[config.mk]
export PLATFORM = asap7
export DESIGN_NAME = par_to_serial
export DESIGN_NICKNAME = d
export VERILOG_FILES = /design/src/rtl/par_to_serial.sv
export SDC_FILE = /design/constraint.sdc
export NUM_CORES = 1
export LEC_CHECK = 0
export BUFFER_PORTS_ARGS = -buffer_cell BUFx2_ASAP7_75t_R
export CAP_MARGIN = 15
export CORE_ASPECT_RATIO = 0.7
export CORE_MARGIN = 2
export CORE_UTILIZATION = 50
export CORNER = TC
export DETAILED_ROUTE_END_ITERATION = 8
export PLACE_DENSITY = 0.73
export SLEW_MARGIN = 10
export SYNTH_ARGS = -nofsm -noshare
export SYNTH_HDL_FRONTEND = slang
export SYNTH_SLANG_ARGS = --single-unit
[constraint.sdc]
# times in ps, capacitances in fF
create_clock -name clk -period 320 [get_ports clk]
set_clock_uncertainty 15 [all_clocks]
set_input_delay 64 -clock clk [delete_from_list [all_inputs] [get_ports clk]]
set_output_delay 64 -clock clk [all_outputs]
set_load 5 [all_outputs]
[src/rtl/par_to_serial.sv]
// Parallel-to-serial link transmitter: one-entry hold buffer feeding an
// MSB-first shifter, with idle-character fill and a forced idle run after reset.
module par_to_serial #(
    parameter int         WIDTH     = 8,
    parameter logic [7:0] IDLE_CHAR = 8'hBC,
    parameter int         MIN_IDLE  = 4
) (
    input  logic             clk,
    input  logic             reset,
    input  logic [WIDTH-1:0] data_in,
    input  logic             valid_in,
    output logic             ready_out,
    output logic             data_out,
    output logic             frame_start,
    output logic             sending_data
);
    localparam int CW = $clog2(WIDTH);

    typedef enum logic {INIT, ACTIVE} state_t;

    state_t           state_q, state_d;
    logic [WIDTH-1:0] hold_q, hold_d;
    logic             hold_full_q, hold_full_d;
    logic [WIDTH-1:0] shift_q, shift_d;
    logic [CW-1:0]    bit_cnt_q, bit_cnt_d;
    logic [3:0]       idle_cnt_q, idle_cnt_d;
    logic             data_out_q, data_out_d;
    logic             frame_start_q, frame_start_d;
    logic             sending_q, sending_d;

    logic             boundary;
    logic             accept;
    logic             load_hold;
    logic [WIDTH-1:0] next_byte;

    always_ff @(posedge clk or posedge reset) begin
        if (reset) begin
            state_q       <= INIT;
            hold_q        <= '0;
            hold_full_q   <= 1'b0;
            shift_q       <= '0;
            bit_cnt_q     <= CW'(WIDTH - 1);
            idle_cnt_q    <= '0;
            data_out_q    <= 1'b0;
            frame_start_q <= 1'b0;
            sending_q     <= 1'b0;
        end else begin
            state_q       <= state_d;
            hold_q        <= hold_d;
            hold_full_q   <= hold_full_d;
            shift_q       <= shift_d;
            bit_cnt_q     <= bit_cnt_d;
            idle_cnt_q    <= idle_cnt_d;
            data_out_q    <= data_out_d;
            frame_start_q <= frame_start_d;
            sending_q     <= sending_d;
        end
    end

    always_comb begin
        boundary  = (bit_cnt_q == CW'(WIDTH - 1));
        accept    = valid_in && !hold_full_q;
        load_hold = boundary && (state_q == ACTIVE) && hold_full_q;
        next_byte = load_hold ? hold_q : IDLE_CHAR;

        state_d       = state_q;
        hold_d        = hold_q;
        hold_full_d   = hold_full_q;
        idle_cnt_d    = idle_cnt_q;
        bit_cnt_d     = bit_cnt_q + CW'(1);
        // shift_q holds the bits still to be sent, aligned to the MSB
        shift_d       = {shift_q[WIDTH-2:0], 1'b0};
        data_out_d    = shift_q[WIDTH-1];
        frame_start_d = 1'b0;
        sending_d     = sending_q;

        if (accept) begin
            hold_d      = data_in;
            hold_full_d = 1'b1;
        end

        if (boundary) begin
            shift_d       = {next_byte[WIDTH-2:0], 1'b0};
            data_out_d    = next_byte[WIDTH-1];
            frame_start_d = 1'b1;
            sending_d     = load_hold;
            if (load_hold) begin
                hold_full_d = 1'b0;
            end
            if (state_q == INIT) begin
                idle_cnt_d = idle_cnt_q + 4'd1;
                if (idle_cnt_q == 4'(MIN_IDLE - 1)) begin
                    state_d = ACTIVE;
                end
            end
        end
    end

    assign ready_out    = !hold_full_q;
    assign data_out     = data_out_q;
    assign frame_start  = frame_start_q;
    assign sending_data = sending_q;

endmodule

[asap7_excerpts/config.mk]
# Excerpt of asap7/config.mk
# The design's config.mk overrides what is set with ?=.
export DONT_USE_CELLS          = *x1p*_ASAP7* *xp*_ASAP7*
export DONT_USE_CELLS          += SDF* ICG*
export MIN_ROUTING_LAYER       ?= M2
export MIN_CLK_ROUTING_LAYER   ?= M4
export MAX_ROUTING_LAYER       ?= M7
[asap7_excerpts/tech.lef]
# Excerpt of asap7/lef/asap7_tech_1x_201209.lef
LAYER M2
  TYPE ROUTING ;
  DIRECTION HORIZONTAL ;
  WIDTH 0.018 ;
  PITCH 0.045 0.036 ;
END M2
LAYER M3
  TYPE ROUTING ;
  DIRECTION VERTICAL ;
  PITCH 0.036 ;
  WIDTH 0.018 ;
END M3
LAYER M4
  TYPE ROUTING ;
  DIRECTION HORIZONTAL ;
  PITCH 0.048 ;
  WIDTH 0.024 ;
END M4
LAYER M5
  TYPE ROUTING ;
  DIRECTION VERTICAL ;
  PITCH 0.048 ;
  WIDTH 0.024 ;
END M5
LAYER M6
  TYPE ROUTING ;
  DIRECTION HORIZONTAL ;
  PITCH 0.064 ;
  WIDTH 0.032 ;
END M6
LAYER M7
  TYPE ROUTING ;
  DIRECTION VERTICAL ;
  PITCH 0.064 ;
  WIDTH 0.032 ;
  TYPE ROUTING ;
  DIRECTION VERTICAL ;
END M7
# Excerpt of asap7/lef/asap7sc7p5t_28_R_1x_220121a.lef
SITE asap7sc7p5t
  CLASS CORE ;
  SIZE 0.054 BY 0.270 ;
END asap7sc7p5t
[asap7_excerpts/setRC.tcl]
# Excerpt of asap7/setRC.tcl
# Resistance in kohm and capacitance in fF, per um of wire. Final timing uses extracted values instead.
set_layer_rc -layer M2 -resistance 4.62311E-02 -capacitance 1.84542E-01
set_layer_rc -layer M3 -resistance 3.63251E-02 -capacitance 1.53955E-01
set_layer_rc -layer M4 -resistance 2.03083E-02 -capacitance 1.89434E-01
set_layer_rc -layer M5 -resistance 1.93005E-02 -capacitance 1.71593E-01
set_layer_rc -layer M6 -resistance 1.18619E-02 -capacitance 1.76146E-01
set_layer_rc -layer M7 -resistance 1.25311E-02 -capacitance 1.47030E-01
set_wire_rc -signal -resistance 3.23151E-02 -capacitance 1.73323E-01
set_wire_rc -clock -resistance 5.13971E-02 -capacitance 1.44549E-01
[asap7_excerpts/cells.lib]
/* Parts of the Liberty data used for synthesis and timing (excerpt, values as in the source). It
   holds, for a selection of cell families, the type with the most total area after synthesis (run
   1). Some cells of the worst setup path after layout (run 1) are included. Delay tables are given
   for some arcs of that path, cut to the rows and columns near its slews and loads. Of an arc's
   conditions, only those that set its delay on the path are kept. Units and nominal conditions, the
   same in each file, are given once. Other cells, attributes and tables are omitted. */
/* asap7/lib/NLDM/asap7sc7p5t_INVBUF_RVT_TT_nldm_220122.lib.gz */
library (asap7sc7p5t_INVBUF_RVT_TT_nldm_211120) {
  delay_model : table_lookup;
  capacitive_load_unit (1,ff);
  leakage_power_unit : "1pW";
  time_unit : "1ps";
  voltage_unit : "1V";
  nom_temperature : 25;
  nom_voltage : 0.7;
  operating_conditions (PVT_0P7V_25C) {
    process : 1;
    temperature : 25;
    voltage : 0.7;
  }
  lu_table_template (delay_template_7x7_x1) {
    variable_1 : input_net_transition;
    variable_2 : total_output_net_capacitance;
  }
  cell (INVx2_ASAP7_75t_R) {
    area : 0.05832;
    pin (Y) {
      direction : output;
      function : "!A";
      timing () {
        related_pin : "A";
        timing_sense : negative_unate;
        timing_type : combinational;
        cell_rise (delay_template_7x7_x1) {
          index_1 ("40, 80");
          index_2 ("1.44, 2.88");
          values ( \
            "14.8689, 20.0835", \
            "20.0249, 27.2426" \
          );
        }
      }
    }
    pin (A) {
      direction : input;
      capacitance : 1.19281;
    }
  }
}
/* asap7/lib/NLDM/asap7sc7p5t_OA_RVT_TT_nldm_211120.lib.gz */
library (asap7sc7p5t_OA_RVT_TT_nldm_211120) {
  cell (OA21x2_ASAP7_75t_R) {
    area : 0.10206;
    leakage_power () {
      value : 177.822;
    }
    pin (Y) {
      direction : output;
      function : "(A1 * B) + (A2 * B)";
    }
    pin (A1) {
      direction : input;
      capacitance : 0.554684;
    }
    pin (A2) {
      direction : input;
      capacitance : 0.584891;
    }
    pin (B) {
      direction : input;
      capacitance : 0.572654;
    }
  }
}
/* asap7/lib/NLDM/asap7sc7p5t_SEQ_RVT_TT_nldm_220123.lib */
library (asap7sc7p5t_SEQ_RVT_TT_nldm_220123) {
  lu_table_template (delay_template_7x7) {
    variable_1 : input_net_transition;
    variable_2 : total_output_net_capacitance;
  }
  cell (DFFASRHQNx1_ASAP7_75t_R) {
    area : 0.37908;
    leakage_power () {
      value : 288.555;
    }
    pin (QN) {
      direction : output;
      function : "IQN";
      timing () {
        related_pin : "CLK";
        timing_sense : non_unate;
        timing_type : rising_edge;
        cell_fall (delay_template_7x7) {
          index_1 ("40, 80");
          index_2 ("2.88, 5.76");
          values ( \
            "77.9739, 91.4094", \
            "86.1947, 99.6339" \
          );
        }
      }
    }
    pin (CLK) {
      direction : input;
      capacitance : 0.462899;
    }
    pin (D) {
      direction : input;
      capacitance : 0.561679;
    }
    pin (RESETN) {
      direction : input;
      capacitance : 0.73979;
    }
    pin (SETN) {
      direction : input;
      capacitance : 1.07945;
    }
    ff (IQN,IQNN) {
      clear : "!SETN";
      clocked_on : "CLK";
      next_state : "!D";
      preset : "!RESETN";
    }
  }
}
/* asap7/lib/NLDM/asap7sc7p5t_SIMPLE_RVT_TT_nldm_211120.lib.gz */
library (asap7sc7p5t_SIMPLE_RVT_TT_nldm_211120) {
  lu_table_template (delay_template_7x7_x1) {
    variable_1 : input_net_transition;
    variable_2 : total_output_net_capacitance;
  }
  cell (NAND2x1_ASAP7_75t_R) {
    area : 0.08748;
    leakage_power () {
      value : 91.2355;
    }
    pin (Y) {
      direction : output;
      function : "(!A) + (!B)";
    }
    pin (A) {
      direction : input;
      capacitance : 0.990183;
    }
    pin (B) {
      direction : input;
      capacitance : 0.990331;
    }
  }
  cell (OR3x1_ASAP7_75t_R) {
    area : 0.08748;
    pin (Y) {
      direction : output;
      function : "(A) + (B) + (C)";
      timing () {
        related_pin : "B";
        timing_sense : positive_unate;
        timing_type : combinational;
        cell_fall (delay_template_7x7_x1) {
          index_1 ("20, 40, 80");
          index_2 ("2.88, 5.76, 11.52");
          values ( \
            "40.4876, 50.7821, 69.9154", \
            "45.0603, 55.3883, 74.5117", \
            "52.2006, 62.8343, 82.1971" \
          );
        }
      }
    }
    pin (A) {
      direction : input;
      capacitance : 0.591509;
    }
    pin (B) {
      direction : input;
      capacitance : 0.553062;
    }
    pin (C) {
      direction : input;
      capacitance : 0.553348;
    }
  }
  cell (XNOR2x2_ASAP7_75t_R) {
    area : 0.16038;
    pin (Y) {
      direction : output;
      function : "(A * B) + (!A * !B)";
      timing () {
        related_pin : "B";
        timing_sense : positive_unate;
        timing_type : combinational;
        when : "A";
        cell_rise (delay_template_7x7_x1) {
          index_1 ("5, 10, 20");
          index_2 ("1.44, 2.88, 5.76");
          values ( \
            "22.3553, 26.1395, 32.61", \
            "23.8582, 27.6292, 34.0974", \
            "27.1661, 30.9165, 37.3785" \
          );
        }
      }
    }
    pin (A) {
      direction : input;
      capacitance : 0.972655;
    }
    pin (B) {
      direction : input;
      capacitance : 0.940348;
    }
  }
}
== The excerpt's cells in the synthesized netlist (run 1) ==
{| class="wikitable"
|+ Instances and area
! cell !! number !! area (um2)
|-
| DFFASRHQNx1 || 27 || 10.235
|-
| OA21x2 || 10 || 1.021
|-
| NAND2x1 || 9 || 0.787
|-
| OR3x1 || 3 || 0.262
|-
| XNOR2x2 || 1 || 0.160
|-
| INVx2 || 1 || 0.058
|-
| other types (13) || 31 || 3.193
|-
| all cells || 82 || 15.717
|}

== Slew, load and delay along the final worst setup path (run 1) ==
Extracted parasitics: loads include the wires, and delays are computed at the effective capacitance, not at the whole load.

* Kind: reg2reg
* Clock arrival at the launching flip-flop: 50.4 ps

{| class="wikitable"
|+ Arcs
! cell !! timing arc !! edges !! input wire delay (ps) !! input transition (ps) !! load capacitance (fF) !! arc delay (ps) !! output arrival (ps)
|-
| DFFASRHQNx1 || CLK to QN || rise to fall || 0.0 || 41.8 || 3.16 || 79.5 || 129.9
|-
| OR3x1 || B to Y || fall to fall || 0.4 || 40.7 || 8.03 || 62.1 || 192.4
|-
| INVx2 || A to Y || fall to rise || 1.6 || 64.1 || 1.33 || 17.4 || 211.5
|-
| BUFx3 || A to Y || rise to rise || 0.1 || 19.9 || 5.73 || 26.6 || 238.2
|-
| AND3x1 || B to Y || rise to rise || 0.4 || 21.6 || 1.00 || 28.1 || 266.7
|-
| XNOR2x2 || B to Y || rise to rise || 0.1 || 15.5 || 0.64 || 23.6 || 290.4
|}

* Data arrival time: 290.4 ps
* Data required time: 344.8 ps
* Path slack: 54.4 ps

==> flow_summary.yaml, run 1 <==
global_route:
  grt_pass1_wl_um: 377
  grt_pass1_vias: 799
  globalRoute.totalOverflow: 0
  grt_max_degree: 17
  grt_usage_pct: 3.23
cells_and_area:
  fin_util_pct: 66.2
  layout-drive-gt1-share_pct: 29.4
  syn_to_final_growth_pct: 20.9
  nNetsFinal: 138
  fin_area_um2: 19.0
  diodes: 0
power:
  p_per_area_mw_per_mm2: 7970
  clkPwrFrac_pct: 26.7
  peakVddDrop_mv: 2.22
  power.leakage_nw: 11.6
  pwr-share-comb_pct: 12.9
  p_sw_uw: 43.2
  netSwitchingFraction_pct: 28.6
  seq_power_share_pct: 60.4
  p_int_uw: 108
worst_hold_path:
  holdPathStages: 2
  hp-start: "data_in[2]"
  holdPathEnd: "hold_q[2]$_DFFE_PP0P_"
  hp-class: "input pin to flop"
setup_path:
  arrival_ps: 290
  end_kind: "flop"
  required_ps: 345
  rrSetupSlack_ps: 54
  r2r_start: "bit_cnt_q[0]$_DFF_PP1_"
  cp_max_fo: 8
  r2r-end: "idle_cnt_q[2]$_DFFE_PP0P_"
  start_kind: "flop"
  critical_path_class: "flop to flop"
  r2r_cells: 5
route:
  drtPass1Iterations: 4
  drt-vias-per-instance: 5.53
  vias: 874
  finalWirelength_um: 232
  drt_iter0_drc: 20
  drc: 0
  antenna_left: 0
  wl_per_cell_um: 1.47
timing:
  fin_crit_ps: 266
  setup_viol: 0
  worstMarginPinSlew_ps: 143
  slew_violations: 0
  rsz0062_at_grt: "false"
  slew-limit-headroom_pct: 55.2
  finalHoldViolations: 0
  period_share_pct: 83.0
  whs_ps: 11.8
  finalSetupTns_ps: 0
  fmax_ghz: 3.77
clocking:
  postCtsHoldBufs: 0
  cts.sinks: 27
  clock_latency_ps: 50
  cts-root-buf: "BUFx2"
  ctsResizeCount: 0
  htree_levels: 1
  clockBufferDepth: 2
  clk_pin_slew_ps: 42
  cts_setup_buffers: 0
  cts_tree: "done"
  cts_made_buffers: 3
synthesis:
  ys_types: 19
  syn_area_um2: 15.7
  synth_area_leaders: "DFFASRHQNx1, OA21x2, NAND2x1"
  yosys_warnings: 1
  synth-seq-cells: 27
  synth_largest_area_cell: "DFFASRHQNx1"
  yosysSeqAreaShare_pct: 65.1
  synth_top_area_share_pct: 65.1
  avgSynthCellArea_um2: 0.192
  synthCells: 82
floorplan:
  die_width_um: 10.7
  initial_utilization_pct: 54.8
  boundaryPins: 15
  placementRows: 16
  die_h_um: 8.69
  fp.coreArea_um2: 28.7
  die-area_um2: 93.0
status:
  status: "finished, final reports clean"
placed_design:
  dpl.hpwl_um: 176
  io_buffer_count: 14
  place_area_um2: 18.7
  gp_congestion: 0.507
flow_run:
  drv_cap: 0
## synth_stat cells, drive strengths merged
master,instances
XOR2,3
AND2,1
BUF,3
OR3,3
OAI22,2
OR5,1
AND3,3
AO21,2
INV,7
AOI22,5
NOR2,3
XNOR2,1
OA21,10
NAND2,9
OAI21,1
DFFASRHQN,27
TIEHI,1
## worst max-delay path, cell delays in order, from the launching register on
cell and delay [ps]:
DFFASRHQNx1 79, OR3x1 62, INVx2 17, BUFx3 27, AND3x1 28, XNOR2x2 24
## state kept, by name, summed over array words and instances, names as in the netlist
signal        cells
bit_cnt_q         3
data_out          1
frame_start       1
hold_full_q       1
hold_q            8
idle_cnt_q        4
sending_data      1
shift_q           7
state_q           1
## cell families (layout without fill, tap and decap cells)
family | count (synthesis) | in the layout | synth area share (%)
AOI/OAI and AO/OA | 20 | 20 | 14.8
xor gates and xnor gates | 4 | 4 | 4.08
buffers and inverters | 10 | 28 | 4.36
DFF | 27 | 27 | 65.1
other | 1 | 27 | 0.278
and+or+nand+nor | 20 | 20 | 11.3
## power by group through the flow
stage | Combinational [mW] | Sequential [mW] | Clock (mW)
6_report | 0.0196 | 0.0914 | 0.0404
5_1_grt | 0.0206 | 0.0917 | 0.0435
4_1_cts | 0.0197 | 0.0915 | 0.0414
3_5_place_dp | 0.0196 | 0.0943 | 0
3_3_place_gp | 0.0194 | 0.0943 | 0
2_1_floorplan | 0.0150 | 0.0941 | 0
## metrics by stage
stage	setup slack (ps)	total power, mW	instances
floorplan	69.8	0.109	108
detailed placement	59.4	0.114	154
CTS	56.7	0.153	158
global route	46.2	0.156	158
finish	54.4	0.151	158
global placement	65.2	0.114	154
## how the worst max path moves through the flow
| stage | start | to | slack (ps) | cells past startpoint |
|---|---|---|---|---|
| finish | bit_cnt_q[0]$_DFF_PP1_ | idle_cnt_q[2]$_DFFE_PP0P_ | 54 | 5 |
| global route | bit_cnt_q[0]$_DFF_PP1_ | sending_data$_DFFE_PP0P_ | 46 | 4 |
| CTS | bit_cnt_q[0]$_DFF_PP1_ | idle_cnt_q[2]$_DFFE_PP0P_ | 57 | 5 |
| detailed placement | bit_cnt_q[0]$_DFF_PP1_ | idle_cnt_q[2]$_DFFE_PP0P_ | 59 | 5 |
| global placement | bit_cnt_q[0]$_DFF_PP1_ | idle_cnt_q[2]$_DFFE_PP0P_ | 65 | 5 |
| floorplan | bit_cnt_q[0]$_DFF_PP1_ | idle_cnt_q[3]$_DFFE_PP0P_ | 70 | 4 |
## cell usage in the layout (no fill, tap or decap)
cell type,n
AND2x2,1
AND3x1,3
AO21x1,2
AOI22x1,5
BUFx2,18
BUFx3,3
DFFASRHQNx1,27
INVx1,6
INVx2,1
NAND2x1,9
NOR2x1,3
OA21x2,10
OAI21x1,1
OAI22x1,2
OR3x1,3
OR5x1,1
TIEHIx1,27
XNOR2x2,1
XOR2x2,3
## per-layer routing
layer / vias up / track usage, % / wire (um)
M6: 0 / 0 / 0
M1: 331 / - / -
M4: 11 / 1.94 / 18
M3: 37 / 6.26 / 112
M7: - / 0 / 0
M2: 495 / 6.69 / 94
M5: 0 / 0.977 / 7
## final cells by class
class	count	area, um2
flip-flops and latches	27	10.2
fillers	151	9.70
multi-input cells	44	4.75
well taps	32	0.933
tie cells	27	1.18
repair buffers	17	1.28
clock buffers	4	0.292
inverters	7	0.321
(Power assumes the default switching activity.)
==> inputs of run 2 (changes only) <==
--- a/config.mk
+++ b/config.mk
@@ -5,6 +5,7 @@
 export SDC_FILE = /design/constraint.sdc
 export NUM_CORES = 1
 export LEC_CHECK = 0
+export ABC_AREA = 1
 export BUFFER_PORTS_ARGS = -buffer_cell BUFx2_ASAP7_75t_R
 export CAP_MARGIN = 15
 export CORE_ASPECT_RATIO = 0.7
@@ -12,7 +13,7 @@
 export CORE_UTILIZATION = 50
 export CORNER = TC
 export DETAILED_ROUTE_END_ITERATION = 8
-export PLACE_DENSITY = 0.73
+export PLACE_DENSITY = 0.75
 export SLEW_MARGIN = 10
 export SYNTH_ARGS = -nofsm -noshare
 export SYNTH_HDL_FRONTEND = slang
==> constraint.sdc (replaced) <==
# times in ps, capacitances in fF
create_clock -name clk -period 230 [get_ports clk]
set_clock_uncertainty 15 [all_clocks]
set_input_delay 46 -clock clk [delete_from_list [all_inputs] [get_ports clk]]
set_output_delay 46 -clock clk [all_outputs]
set_load 5 [all_outputs]
==> run 2 against run 1 <==
Area after synthesis grew 12%. Largest power group unchanged. Setup slack worse by 48 ps. Wire length up 14%.
==> flow_summary.yaml, run 2 <==
status:
  status: "finished, final reports clean"
cells_and_area:
  nNetsFinal: 168
  diodes: 0
  reg_top3: "hold_q: 8 flops, shift_q: 7 flops, idle_cnt_q: 4 flops"
  fin_area_um2: 21.7
  layout-drive-gt1-share_pct: 28.2
  top_register: "hold_q"
  largest_reg_flops: 8
  final_cell_mix: "DFFASRHQNx1, TIEHIx1, BUFx2, OAI21x1, INVx1"
  n_fill_cell: 186
  syn_to_final_growth_pct: 23.0
synthesis:
  ys_top_cells_by_count: "DFFASRHQNx1, OAI21x1, INVx1"
  ys_types: 20
  synthCells: 104
  synth_top_area_share_pct: 57.9
  synth_area_leaders: "DFFASRHQNx1, OAI21x1, AO21x1"
  yosys_warnings: 1
  avgSynthCellArea_um2: 0.170
  synth-seq-cells: 27
  async_flop_share_pct: 100
  synth_largest_area_cell: "DFFASRHQNx1"
  yosysSeqAreaShare_pct: 57.9
  syn_area_um2: 17.7
  synth_most_common_cell: "DFFASRHQNx1"
  synthFlopType: "DFFASRHQNx1"
timing:
  slew-limit-headroom_pct: 60.9
  period_share_pct: 97.3
  worstMarginPinSlew_ps: 125
  setup_viol: 0
  finalHoldViolations: 0
  slew_violations: 0
  fin_crit_ps: 224
  finalSetupTns_ps: 0
  fmax_ghz: 4.47
  rsz0062_at_grt: "false"
placed_design:
  place_area_um2: 21.0
  dpl.hpwl_um: 211
  gp_congestion: 0.510
  io_buffer_count: 14
route:
  drc: 0
  drt_iter0_drc: 27
  drtPass1Iterations: 2
  drt-vias-per-instance: 5.53
  wl_per_cell_um: 1.39
  wl_m2_um: 101
  dr_wl_m4_um: 26
  finalWirelength_um: 265
  antenna_left: 0
  wl_m3_um: 123
  vias: 1050
power:
  power.leakage_nw: 14.5
  p_per_area_mw_per_mm2: 9540
  peakVddDrop_mv: 3.28
setup_path:
  end_kind: "primary output"
  path_cells: "INVx1 -> BUFx2"
  arrival_ps: 163
  critical_path_class: "flop to primary output"
  crit_buf_inv: 2
  cpLargestDelayFamily: "flip-flops"
  required_ps: 169
  start_kind: "flop"
  cpMaxStageDelayCell: "DFFASRHQNx1"
  crit_path_max_incr_delay_ps: 71
  cp_max_fo: 2
floorplan:
  boundaryPins: 15
  placementRows: 17
  initial_utilization_pct: 54.8
  die_width_um: 11.1
  die-area_um2: 99.7
  die_h_um: 8.97
  fp.coreArea_um2: 32.2
clocking:
  cts_made_buffers: 3
  cts_tree: "done"
  cts-root-buf: "BUFx2"
  clk_pin_slew_ps: 42
  clock_latency_ps: 50
  htree_levels: 1
  clockBufferDepth: 2
  cts.sinks: 27
worst_hold_path:
  hp-class: "input pin to async pin"
global_route:
  globalRoute.totalOverflow: 0
  grt_usage_pct: 3.47
  grt_max_degree: 16
  grt_pass1_wl_um: 449
  grt_pass1_vias: 1017
flow_run:
  drv_cap: 0
==> run 2: cell count changes in the layout (fill, tap and decap cells not counted), moves of 3 or more <==
cell / before / now
BUFx3: 3 / 6
AND3x1: 3 / 6
NAND2x2: 0 / 3
AO21x1: 2 / 9
OAI21x1: 1 / 19
INVx1: 6 / 15
OA21x2: 10 / 1
NOR2x1: 3 / 6
NAND2x1: 9 / 0
AOI22x1: 5 / 0
==> run 2: metal layers <==
metal / share of wire [%] / track usage (%) / vias up
M1: - / - / 403
M2: 38 / 7.24 / 583
M3: 46 / 6.65 / 46
M4: 9.8 / 2.18 / 16
M5: 4.9 / 0.944 / 2
M6: 0 / 0 / 0
M7: 0 / 0 / -
==> run 2: worst paths after layout <==
path	from	endpoint	slack, ps	cells past startpoint
max in group asynchronous	reset	frame_start$_DFF_PP0_	121	3
max reg2reg	bit_cnt_q[1]$_DFF_PP1_	shift_q[6]$_DFF_PP0_	9	6
min in group clk	valid_in	hold_full_q$_DFF_PP0_	5	2
min	reset	hold_q[6]$_DFFE_PP0P_	1	2
min reg2reg	shift_q[3]$_DFF_PP0_	shift_q[4]$_DFF_PP0_	31	1
max	sending_data$_DFFE_PP0P_	sending_data	6	2
==> run 2: logic make-up after synthesis <==
logic type | synth area share (%)
AO/OA/AOI/OAI | 17.6
XOR/XNOR | 5.53
buffers and inverters | 6.60
flip-flops | 57.9
other | 0.248
AND/OR/NAND/NOR | 12.1
==> run 2: final cells by class <==
class / count / area [um2] / share of cell area [%]
inverters: 18 / 0.831 / 3.82
clock buffers: 4 / 0.292 / 1.34
tie cells: 27 / 1.18 / 5.43
repair buffers: 24 / 1.98 / 9.12
multi-input cells: 56 / 6.23 / 28.6
flip-flops and latches: 27 / 10.2 / 47.1
well taps: 34 / 0.991 / 4.56
==> run 2: where the power goes <==
group          total [mW]  internal (mW)  switching, mW
Clock              0.0557         0.0178         0.0379
Sequential          0.119          0.114        0.00513
Combinational      0.0324         0.0137         0.0187
Total               0.207          0.146         0.0617
==> run 2: metrics by stage <==
step	worst slack (ps)	util (%)	hold slack, ps	cells	total power, mW
floorplan	4.01	-	35.9	130	0.146
global placement	17.9	65.3	36.4	181	0.154
detailed placement	14.4	65.3	37.0	181	0.154
CTS	0.0729	67.5	0.727	190	0.209
global route	0.232	67.5	1.53	190	0.215
finish	6.29	67.5	1.41	190	0.207
==> run 2: what timing repair did <==
action	in CTS	in global routing
setup endpoints to repair	1	2
gates resized for setup	1	0
setup buffers	2	1
endpoints found under the hold margin	3	0
hold buffers	3	0
